Note: the PDK is modified. The flow below ran on IHP SG13G2 with a modified .lib file, in which the cells' delays, pin capacitances and power were randomly rescaled. The results are therefore not those of the original IHP SG13G2. The other PDK files (.lef, .gds, wire RC) are unchanged.

===== config.mk =====
export PLATFORM = ihp-sg13g2
export DESIGN_NAME = main
export DESIGN_NICKNAME = d
export VERILOG_FILES = /design/src/rtl/main.sv
export SDC_FILE = /design/constraint.sdc
export NUM_CORES = 1
export LEC_CHECK = 0
export ABC_AREA = 1
export BUFFER_PORTS_ARGS = -buffer_cell sg13g2_buf_2
export CORE_MARGIN = 22
export CORE_UTILIZATION = 30
export CTS_BUF_LIST = sg13g2_buf_8
export DETAILED_ROUTE_END_ITERATION = 16
export LIB_FILES = /design/modified/sg13g2_stdcell_typ_1p20V_25C.lib
export PLACE_DENSITY_LB_ADDON = 0.3
export REMOVE_ABC_BUFFERS = 1
export SYNTH_ARGS = -nofsm -noshare
export SYNTH_HDL_FRONTEND = slang
export SYNTH_SLANG_ARGS = --single-unit

===== constraint.sdc =====
create_clock -name clk -period 1.75 [get_ports clk]
set_clock_uncertainty 0.2 [all_clocks]
set_input_delay 0.0875 -clock clk [delete_from_list [all_inputs] [get_ports clk]]
set_output_delay 0.0875 -clock clk [all_outputs]
set_load 0.1 [all_outputs]

===== src/rtl/main.sv =====
// Least-squares line fit over a fixed table of N (x, y) samples; slope and intercept in signed Q16.8.
// Latency: strb rises exactly 76 clk edges after the edge that accepts start.
// start is only honoured in IDLE or DONE; busy states ignore it, strb is a level held until restart/reset.
module main #(
    parameter int             N     = 8,
    parameter int             W     = 8,
    parameter logic [N*W-1:0] XDATA = {8'd8, 8'd7, 8'd6, 8'd5, 8'd4, 8'd3, 8'd2, 8'd1},
    parameter logic [N*W-1:0] YDATA = {8'd19, 8'd17, 8'd15, 8'd13, 8'd11, 8'd9, 8'd7, 8'd5}
) (
    input  logic clk,
    input  logic reset,
    input  logic start,
    output logic strb
);

    localparam int IW = $clog2(N);

    typedef enum logic [2:0] {
        IDLE   = 3'd0,
        ACCUM  = 3'd1,
        CALC   = 3'd2,
        DIV_M  = 3'd3,
        CALC_B = 3'd4,
        DIV_B  = 3'd5,
        DONE   = 3'd6
    } state_t;

    state_t state;
    state_t state_n;

    // Running sums and sample pointer
    logic [IW-1:0] idx;
    logic [10:0]   sx;
    logic [10:0]   sy;
    logic [19:0]   sxy;
    logic [19:0]   sxx;

    // Results, read hierarchically
    logic signed [23:0] slope;
    logic signed [23:0] intercept;

    // Shared restoring divider: quo starts as the dividend magnitude and is
    // shifted out into rem while quotient bits are shifted in from the right.
    logic [31:0] quo;
    logic [31:0] rem;
    logic [31:0] dvs;
    logic        q_neg;
    logic        den_zero;
    logic [5:0]  cnt;

    // Current sample pair
    logic [W-1:0] x_cur;
    logic [W-1:0] y_cur;
    assign x_cur = XDATA[W*idx +: W];
    assign y_cur = YDATA[W*idx +: W];

    // Slope numerator and denominator, straight from the sums (held stable in CALC and after)
    logic [24:0] num_c;
    logic [24:0] den_c;
    logic [24:0] num_abs;
    logic [24:0] den_abs;
    assign num_c   = 25'(N) * {5'd0, sxy} - {14'd0, sx} * {14'd0, sy};
    assign den_c   = 25'(N) * {5'd0, sxx} - {14'd0, sx} * {14'd0, sx};
    assign num_abs = num_c[24] ? (25'd0 - num_c) : num_c;
    assign den_abs = den_c[24] ? (25'd0 - den_c) : den_c;

    // Intercept dividend: (Sy<<8) - slope*Sx, all signed Q16.8 scaled
    logic signed [39:0] b_prod;
    logic signed [39:0] b_dvd;
    logic        [39:0] b_abs;
    assign b_prod = 40'(slope) * 40'($signed({1'b0, sx}));
    assign b_dvd  = $signed({21'd0, sy, 8'd0}) - b_prod;
    assign b_abs  = b_dvd[39] ? 40'(-b_dvd) : 40'(b_dvd);

    // One restoring-division step and the signed, truncated-toward-zero result
    logic [32:0] rem_sh;
    logic        rem_ge;
    logic [31:0] rem_nx;
    logic [31:0] quo_s;
    assign rem_sh = {rem, quo[31]};
    assign rem_ge = rem_sh >= {1'b0, dvs};
    assign rem_nx = rem_ge ? 32'(rem_sh - {1'b0, dvs}) : rem_sh[31:0];
    assign quo_s  = q_neg ? (32'd0 - quo) : quo;

    // Bits that are provably zero or deliberately discarded by the 24-bit result format
    logic unused_bits;
    assign unused_bits = ^{num_abs[24], b_abs[39:32], quo_s[31:24]};

    // State register
    always_ff @(posedge clk or negedge reset) begin
        if (!reset) state <= IDLE;
        else        state <= state_n;
    end

    // Next-state sequencing
    always_comb begin
        state_n = state;
        case (state)
            IDLE:    if (start) state_n = ACCUM;
            ACCUM:   if (idx == IW'(N - 1)) state_n = CALC;
            CALC:    state_n = DIV_M;
            DIV_M:   if (cnt == 6'd32) state_n = CALC_B;
            CALC_B:  state_n = DIV_B;
            DIV_B:   if (cnt == 6'd32) state_n = DONE;
            DONE:    if (start) state_n = ACCUM;
            default: state_n = IDLE;
        endcase
    end

    // Datapath: accumulation, divider loading/stepping, result and strobe registers
    always_ff @(posedge clk or negedge reset) begin
        if (!reset) begin
            idx       <= '0;
            sx        <= '0;
            sy        <= '0;
            sxy       <= '0;
            sxx       <= '0;
            slope     <= '0;
            intercept <= '0;
            quo       <= '0;
            rem       <= '0;
            dvs       <= '0;
            q_neg     <= 1'b0;
            den_zero  <= 1'b0;
            cnt       <= '0;
            strb      <= 1'b0;
        end else begin
            case (state)
                IDLE, DONE: begin
                    if (start) begin
                        idx  <= '0;
                        sx   <= '0;
                        sy   <= '0;
                        sxy  <= '0;
                        sxx  <= '0;
                        strb <= 1'b0;
                    end
                end
                ACCUM: begin
                    sx  <= sx + 11'(x_cur);
                    sy  <= sy + 11'(y_cur);
                    sxy <= sxy + 20'(x_cur) * 20'(y_cur);
                    sxx <= sxx + 20'(x_cur) * 20'(x_cur);
                    idx <= idx + 1'b1;
                end
                CALC: begin
                    quo      <= {num_abs[23:0], 8'd0};
                    rem      <= '0;
                    dvs      <= {7'd0, den_abs};
                    q_neg    <= num_c[24] ^ den_c[24];
                    den_zero <= (den_c == 25'd0);
                    cnt      <= '0;
                end
                DIV_M: begin
                    if (cnt != 6'd32) begin
                        rem <= rem_nx;
                        quo <= {quo[30:0], rem_ge};
                        cnt <= cnt + 1'b1;
                    end else begin
                        slope <= den_zero ? 24'sd0 : $signed(quo_s[23:0]);
                    end
                end
                CALC_B: begin
                    quo   <= b_abs[31:0];
                    rem   <= '0;
                    dvs   <= 32'(N);
                    q_neg <= b_dvd[39];
                    cnt   <= '0;
                end
                DIV_B: begin
                    if (cnt != 6'd32) begin
                        rem <= rem_nx;
                        quo <= {quo[30:0], rem_ge};
                        cnt <= cnt + 1'b1;
                    end else begin
                        intercept <= $signed(quo_s[23:0]);
                        strb      <= 1'b1;
                    end
                end
                default: ;
            endcase
        end
    end

endmodule


===== ihp-sg13g2_excerpts/config.mk =====
# From ihp-sg13g2/config.mk (excerpt)
# The design's config.mk overrides what is set with ?=.
export DONT_USE_CELLS += \
sg13g2_lgcp_1 \
sg13g2_sighold \
sg13g2_slgcp_1 \
sg13g2_dfrbp_2
export CORE_MARGIN ?= 17.5
export PLACE_DENSITY ?= 0.65
export MIN_ROUTING_LAYER    ?= Metal2
export MAX_ROUTING_LAYER    ?= Metal5

===== ihp-sg13g2_excerpts/tech.lef =====
# From ihp-sg13g2/lef/sg13g2_tech.lef (excerpt)
LAYER Metal1
  TYPE ROUTING ;
  DIRECTION HORIZONTAL ;
  PITCH 0.42 ;
  WIDTH 0.16 ;
END Metal1
LAYER Metal2
  TYPE ROUTING ;
  DIRECTION VERTICAL ;
  PITCH 0.48 ;
  WIDTH 0.20 ;
END Metal2
LAYER Metal3
  TYPE ROUTING ;
  DIRECTION HORIZONTAL ;
  PITCH 0.42 ;
  WIDTH 0.20 ;
END Metal3
LAYER Metal4
  TYPE ROUTING ;
  DIRECTION VERTICAL ;
  PITCH 0.48 ;
  WIDTH 0.20 ;
END Metal4
LAYER Metal5
  TYPE ROUTING ;
  DIRECTION HORIZONTAL ;
  PITCH 0.42 ;
  WIDTH 0.20 ;
END Metal5
# From ihp-sg13g2/lef/sg13g2_stdcell.lef (excerpt)
SITE CoreSite
  CLASS CORE ;
  SIZE 0.48 BY 3.78 ;
END CoreSite

===== ihp-sg13g2_excerpts/setRC.tcl =====
# From ihp-sg13g2/setRC.tcl (excerpt)
# Resistance in kohm and capacitance in pF, per um of wire. Final timing uses extracted values instead.
set_layer_rc -layer Metal2 -resistance 2.53519E-03 -capacitance 1.69121E-04
set_layer_rc -layer Metal3 -resistance 1.54329E-03 -capacitance 1.82832E-04
set_layer_rc -layer Metal4 -resistance 6.31424E-04 -capacitance 1.66454E-04
set_layer_rc -layer Metal5 -resistance 6.84051E-04 -capacitance 8.57431E-05
set_wire_rc -signal -resistance 2.07259E-03 -capacitance 1.73072E-04
set_wire_rc -clock -resistance 2.48603E-03 -capacitance 1.44812E-04

===== ihp-sg13g2_excerpts/modified/cells.lib =====
/* modified .lib: these are not the original PDK's values */
/* Excerpt of the modified library that the flow read. It holds, for a selection of cell families,
   the type with the most total area after synthesis. It also covers part of the worst setup path
   after synthesis. Delay tables are given for some arcs of that path, cut to the rows and columns
   near its slews and loads. Of an arc's conditions, only those that set its delay on the path are
   kept. Further tables are examples, with their first few index points only. Other cells,
   attributes and tables are omitted. */
/* /design/modified/sg13g2_stdcell_typ_1p20V_25C.lib (modified) */
library (sg13g2_stdcell_typ_1p20V_25C) {
  delay_model : table_lookup;
  capacitive_load_unit (1,pf);
  leakage_power_unit : "1pW";
  time_unit : "1ns";
  voltage_unit : "1V";
  input_threshold_pct_fall : 50;
  input_threshold_pct_rise : 50;
  nom_voltage : 1.2;
  output_threshold_pct_fall : 50;
  output_threshold_pct_rise : 50;
  slew_lower_threshold_pct_fall : 20;
  slew_lower_threshold_pct_rise : 20;
  slew_upper_threshold_pct_fall : 80;
  slew_upper_threshold_pct_rise : 80;
  power_lut_template (POWER_7x7ds1) {
    variable_1 : input_transition_time;
    variable_2 : total_output_net_capacitance;
  }
  lu_table_template (TIMING_DELAY_7x7ds1) {
    variable_1 : input_net_transition;
    variable_2 : total_output_net_capacitance;
  }
  power_lut_template (passive_POWER_7x1ds1) {
    variable_1 : input_transition_time;
  }
  cell (sg13g2_a21oi_1) {
    area : 9.072;
    cell_leakage_power : 109.898;
    pin (Y) {
      direction : "output";
      function : "!((A1*A2)+B1)";
      max_capacitance : 0.3;
    }
    pin (A1) {
      direction : "input";
      capacitance : 0.00301392;
    }
    pin (A2) {
      direction : "input";
      capacitance : 0.00304949;
    }
    pin (B1) {
      direction : "input";
      capacitance : 0.00287829;
    }
  }
  cell (sg13g2_a22oi_1) {
    area : 10.8486;
    pin (Y) {
      direction : "output";
      function : "!((A1*A2)+(B1*B2))";
      max_capacitance : 0.3;
      timing () {
        related_pin : "A1";
        timing_sense : negative_unate;
        timing_type : combinational;
        when : "(A2 * B1)";
        cell_fall (TIMING_DELAY_7x7ds1) {
          index_1 ("0.3294, 0.6408");
          index_2 ("0.001, 0.0234");
          values ( \
            "0.0963763, 0.214689", \
            "0.127248, 0.283641" \
          );
        }
      }
    }
    pin (A1) {
      direction : "input";
      capacitance : 0.00310361;
    }
    pin (A2) {
      direction : "input";
      capacitance : 0.00309569;
    }
    pin (B1) {
      direction : "input";
      capacitance : 0.00303787;
    }
    pin (B2) {
      direction : "input";
      capacitance : 0.00301539;
    }
  }
  cell (sg13g2_dfrbpq_1) {
    area : 48.9888;
    cell_leakage_power : 403.308;
    pin (Q) {
      direction : "output";
      function : "IQ";
      max_capacitance : 0.3;
      timing () {
        related_pin : "CLK";
        timing_sense : non_unate;
        timing_type : rising_edge;
        cell_rise (TIMING_DELAY_7x7ds1) {
          index_1 ("0.0186, 0.0966, 0.174");
          index_2 ("0.0648, 0.108");
          values ( \
            "0.380518, 0.515601", \
            "0.42335, 0.558522", \
            "0.452194, 0.587324" \
          );
        }
      }
    }
    pin (CLK) {
      direction : "input";
      capacitance : 0.00310204;
      internal_power () {
        rise_power (passive_POWER_7x1ds1) {
          index_1 ("0.0186, 0.0966, 0.174");
          values ( \
            "0.0111573, 0.0107671, 0.0107938" \
          );
        }
      }
    }
    pin (D) {
      direction : "input";
      capacitance : 0.00158997;
    }
    pin (RESET_B) {
      direction : "input";
      capacitance : 0.00569706;
    }
    ff (IQ,IQN) {
      clear : "RESET_B'";
      clocked_on : "CLK";
      next_state : "D";
    }
  }
  cell (sg13g2_inv_1) {
    area : 5.4432;
    cell_leakage_power : 51.6626;
    pin (Y) {
      direction : "output";
      function : "!(A)";
      max_capacitance : 0.3;
      timing () {
        related_pin : "A";
        timing_sense : negative_unate;
        timing_type : combinational;
        cell_rise (TIMING_DELAY_7x7ds1) {
          index_1 ("0.0186, 0.0966");
          index_2 ("0.001, 0.0234, 0.039");
          values ( \
            "0.0180969, 0.0747093, 0.112761", \
            "0.0350534, 0.112094, 0.151661" \
          );
        }
      }
      internal_power () {
        related_pin : "A";
        rise_power (POWER_7x7ds1) {
          index_1 ("0.0186, 0.0966, 0.174");
          index_2 ("0.001, 0.0234");
          values ( \
            "0.000956573, 0.00123009", \
            "0.00095629, 0.00107784", \
            "0.00107188, 0.00104274" \
          );
        }
      }
    }
    pin (A) {
      direction : "input";
      capacitance : 0.00332624;
    }
  }
  cell (sg13g2_nand2_1) {
    area : 7.2576;
    cell_leakage_power : 79.6207;
    pin (Y) {
      direction : "output";
      function : "!(A*B)";
      max_capacitance : 0.3;
      timing () {
        related_pin : "A";
        timing_sense : negative_unate;
        timing_type : combinational;
        cell_rise (TIMING_DELAY_7x7ds1) {
          index_1 ("0.0186, 0.0966");
          index_2 ("0.001, 0.0234");
          values ( \
            "0.0274888, 0.105101", \
            "0.0528838, 0.156711" \
          );
        }
      }
    }
    pin (A) {
      direction : "input";
      capacitance : 0.00265506;
    }
    pin (B) {
      direction : "input";
      capacitance : 0.00273987;
    }
  }
  cell (sg13g2_nor2_1) {
    area : 7.2576;
    cell_leakage_power : 67.168;
    pin (Y) {
      direction : "output";
      function : "!(A+B)";
      max_capacitance : 0.3;
      timing () {
        related_pin : "A";
        timing_sense : negative_unate;
        timing_type : combinational;
        cell_rise (TIMING_DELAY_7x7ds1) {
          index_1 ("0.0186, 0.0966, 0.174");
          index_2 ("0.001, 0.0234, 0.039");
          values ( \
            "0.029783, 0.122771, 0.186514", \
            "0.0465835, 0.144868, 0.208826", \
            "0.0557123, 0.164149, 0.228922" \
          );
        }
      }
      internal_power () {
        related_pin : "B";
        rise_power (POWER_7x7ds1) {
          index_1 ("0.0186, 0.0966, 0.174");
          index_2 ("0.001, 0.0234, 0.039");
          values ( \
            "0.00251203, 0.00298187, 0.00298469", \
            "0.00241821, 0.00269703, 0.00273697", \
            "0.0025915, 0.00267215, 0.00269356" \
          );
        }
      }
    }
    pin (A) {
      direction : "input";
      capacitance : 0.00237173;
    }
    pin (B) {
      direction : "input";
      capacitance : 0.00227687;
    }
  }
  cell (sg13g2_o21ai_1) {
    area : 9.072;
    cell_leakage_power : 70.9184;
    pin (Y) {
      direction : "output";
      function : "!((A1+A2)*B1)";
      max_capacitance : 0.3;
      timing () {
        related_pin : "A1";
        timing_sense : negative_unate;
        timing_type : combinational;
        cell_rise (TIMING_DELAY_7x7ds1) {
          index_1 ("0.0186, 0.0966");
          index_2 ("0.001, 0.0234");
          values ( \
            "0.0494627, 0.165484", \
            "0.0705577, 0.189464" \
          );
        }
      }
    }
    pin (A1) {
      direction : "input";
      capacitance : 0.00320297;
    }
    pin (A2) {
      direction : "input";
      capacitance : 0.00317357;
    }
    pin (B1) {
      direction : "input";
      capacitance : 0.00304915;
    }
  }
  cell (sg13g2_or2_1) {
    area : 9.072;
    cell_leakage_power : 75.8307;
    pin (X) {
      direction : "output";
      function : "(A+B)";
      max_capacitance : 0.3;
      timing () {
        related_pin : "A";
        timing_sense : positive_unate;
        timing_type : combinational;
        cell_rise (TIMING_DELAY_7x7ds1) {
          index_1 ("0.0186, 0.0966");
          index_2 ("0.001, 0.0234");
          values ( \
            "0.038893, 0.0844153", \
            "0.064536, 0.110419" \
          );
        }
      }
    }
    pin (A) {
      direction : "input";
      capacitance : 0.00274031;
    }
    pin (B) {
      direction : "input";
      capacitance : 0.0025498;
    }
  }
  cell (sg13g2_xor2_1) {
    area : 14.5152;
    cell_leakage_power : 97.953;
    pin (X) {
      direction : "output";
      function : "(A^B)";
      max_capacitance : 0.3;
      timing () {
        related_pin : "A";
        timing_sense : non_unate;
        timing_type : combinational;
        cell_rise (TIMING_DELAY_7x7ds1) {
          index_1 ("0.0186, 0.0966");
          index_2 ("0.001, 0.0234, 0.039");
          values ( \
            "0.0475682, 0.15444, 0.227637", \
            "0.0707451, 0.181251, 0.254686" \
          );
        }
      }
    }
    pin (A) {
      direction : "input";
      capacitance : 0.00528565;
    }
    pin (B) {
      direction : "input";
      capacitance : 0.00472476;
    }
  }
}

Results with the modified .lib:
# == Use of the excerpt's cells after synthesis ==
# synth_cells_by_type
cell,n,area_um2
dfrbpq_1,13,636.9
inv_1,24,130.6
nor2_1,17,123.4
a21oi_1,8,72.6
a22oi_1,3,32.5
nand2_1,3,21.8
xor2_1,1,14.5
o21ai_1,1,9.1
or2_1,1,9.1
types not in the excerpt (7),32,357.4
total,103,1407.9

# == Cell delays on the worst setup path before layout ==
# No wires, ideal clock.
# synth_launch
kind,flip-flop to flip-flop
launch_clk_at_ns,0.0000
# synth_path_arcs
cell,pins,edges,input_transition_ns,fanout,load_pF,cell_delay_ns
dfrbpq_1,CLK -> Q,rise -> rise,0.0000,2,0.1031,0.4900
a22oi_1,A1 -> Y,rise -> fall,0.4775,1,0.0033,0.1249
inv_1,A -> Y,fall -> rise,0.0904,1,0.0016,0.0356
# synth_capture
t_arrival_ns,0.6505
required_ns,1.4169
slack_ns,0.7664

Results with the modified .lib:
==> flow_metrics.env <==
export IMPL_status="completed"
export IMPL_fmax_ghz=0.929
export IMPL_cts_buffers=3
export IMPL_cts_num_sinks=13
export IMPL_num_io_pins=4
export IMPL_p_switching_mw=0.423
export IMPL_worstReg2RegStart="state[2]"
export IMPL_clkPwrFrac_pct=14.0
export IMPL_p_int_mw=0.844
export IMPL_final_antenna_net_count=0
export IMPL_fp_dieH_um=113
export IMPL_max_stage_delay_ns=0.30
export IMPL_die_x_um=113
export IMPL_path_class="flop to flop"
export IMPL_setup_viol=0
export IMPL_wl_per_cell_um=18.2
export IMPL_tns_ns=0
export IMPL_crit_start="state[2]"
export IMPL_finalPower_mw=1.27
export IMPL_hpwl_mm=1.51
export IMPL_tapCellCount=0
export IMPL_yosys_warnings=1
export IMPL_fin_crit_ns=1.08
export IMPL_grt_max_degree=9
export IMPL_path_delay_family="simple AND/OR/NAND/NOR gates"
export IMPL_drcViolationCount=0
export IMPL_wirelength_mm=2.04
export IMPL_grt_pass1_vias=652
export IMPL_rsz0062_at_grt="no"
export IMPL_syn_to_final_growth_pct=9.02
export IMPL_path_buf_inv=2
export IMPL_max_clock_path_buffers=2
export IMPL_antenna_found_initial=0
export IMPL_track_usage_pct=2.60
export IMPL_clk_pin_slew_worst_paths_ns=0.02
export IMPL_synth_avg_cell_area_um2=13.7
export IMPL_htreeDepth=1
export IMPL_pwr_share_comb_pct=35.6
export IMPL_dp_cells=107
export IMPL_synthCells=103
export IMPL_nets=116
export IMPL_drtIter0Drc=64
export IMPL_seqPwrFrac_pct=50.4
export IMPL_critPathMaxFanout=6
export IMPL_path_cells="inv_4 -> nor3_2 -> nor2_1 -> nor2_2 -> inv_4 -> nor2_2 -> nor2_1 -> nor3_2"
export IMPL_firstDrtPassIters=4
export IMPL_drv_fanout=0
export IMPL_clkLatencyLatePin_ns=0.10
export IMPL_finalMaxSlewViolations=0
export IMPL_grt_pass1_wl_mm=3.67
export IMPL_cts_tree="built"
export IMPL_die_area_um2=12700
export IMPL_slew_headroom_pct=92.7
export IMPL_gp_congestion=0.473
export IMPL_core_rowCount=17
export IMPL_numPortBuffers=3
export IMPL_maxCapViolations=0
export IMPL_peakVddDrop_mv=8.34
export IMPL_antenna_cells=0
export IMPL_power_share_switching_pct=33.4
export IMPL_hold_class="input port to async pin"
export IMPL_p_leak_nw=143
export IMPL_dr_total_vias=647
export IMPL_cp_required_ns=1.51
export IMPL_grt_remaining_overflow=0
export IMPL_initial_core_util_pct=32.1
export IMPL_worst_slew_pin_slew_ns=0.183
export IMPL_synth_cell_area_um2=1410
export IMPL_cp_arrival_ns=0.84
export IMPL_design_area_um2=1530
export IMPL_period_share_pct=61.5
export IMPL_cts_resized=0
export IMPL_power_density_nw_per_um2=825
export IMPL_root_buffer="buf_8"
export IMPL_core_area_um2=4380
export IMPL_hold_ws_ns=0.0376
export IMPL_yosysSeqAreaShare_pct=45.2
export IMPL_synthDistinctLibCells=16
export IMPL_ys_ff_latch=13
export IMPL_layout_drive_gt1_share_pct=19.6
export IMPL_critPathLaunchType="flop"
export IMPL_stdcell_count=112
export IMPL_postPlaceCellArea_um2=1440
export IMPL_vias_per_cell=5.78
export IMPL_worstSetupEndpointType="flop"
export IMPL_hold_viol_final=0
export IMPL_crit_slowest_cell="dfrbpq_1"
==> cell type report <==
cell class	instances	area [um^2]
Sequential cell	13	637
Timing Repair Buffer	5	50.8
Inverter	27	163
Multi-Input combinational cell	63	608
Clock inverter	1	5.44
Fill cell	293	2840
Clock buffer	3	70.8
==> Yosys cell counts (all sizes together) <==
master / count / area share [%]
inv: 27 / 12
nor2: 22 / 13
nor3: 18 / 15
dfrbpq: 13 / 45
a21oi: 8 / 5.2
nor2b: 5 / 3.7
a22oi: 3 / 2.3
nand2: 3 / 1.5
nor4: 1 / 0.77
o21ai: 1 / 0.64
or2: 1 / 0.64
xor2: 1 / 1.0
==> power by group through the flow <==
stage          clock network [mW]  registers [mW]  logic (mW)
2_1_floorplan                   0           0.660       0.334
3_3_place_gp                    0           0.637       0.446
3_5_place_dp                    0           0.639       0.444
4_1_cts                     0.181           0.638       0.450
5_1_grt                     0.193           0.649       0.514
6_report                    0.177           0.639       0.451
==> layout by cell type, fill, tap and decap left out, types with 5 or more instances in the layout <==
master,count
a21oi_1,8
dfrbpq_1,13
inv_1,25
nor2_1,17
nor2_2,5
nor3_1,12
nor3_2,6
==> through the flow <==
| step | utilization, % | setup slack, ns |
|---|---|---|
| 6_report | 35.0 | 0.673 |
| 3_5_place_dp | 32.9 | 0.705 |
| 5_1_grt | 35.0 | 0.619 |
| 4_1_cts | 35.0 | 0.674 |
| 3_3_place_gp | 32.9 | 0.712 |
| 2_1_floorplan | - | 0.766 |
==> flip-flops by register name, indices dropped and copies added (netlist names) <==
signal  cells
cnt         6
idx         3
state       3
strb        1
==> cells by family after synthesis <==
kind of cell	after synthesis	share of synthesized area [%]
AOI/OAI and AO/OA	12	8.11
and+or+nand+nor	50	34.0
DFF	13	45.2
buffers and inverters	27	11.6
xor gates and xnor gates	1	1.03
==> metal layers <==
layer	global-route usage [%]	wire length, um	up-vias	share of wire (%)
Metal4	0.192	60	0	2.9
Metal1	-	-	350	-
Metal5	0	0	-	0
Metal2	6.07	1020	285	50
Metal3	4.35	954	12	47
==> final timing paths <==
kind	end	depth (start not counted)	slack [ns]
worst max-delay path	cnt[3]	8	0.67
worst min-delay path	strb	1	0.04
worst max register to register	cnt[3]	8	0.67
worst min register to register	cnt[5]	2	0.09
max in group asynchronous	cnt[1]	2	1.11
min in group clk	cnt[5]	2	0.09
==> repair_timing <==
| item | 4_1_cts | 5_1_grt |
|---|---|---|
| hold buffers | 1 | 0 |
| endpoints found under the setup margin | 0 | 0 |
| setup buffers | 0 | 0 |
| endpoints found under the hold margin | 1 | 0 |
Power figures use the tool's default switching activity.
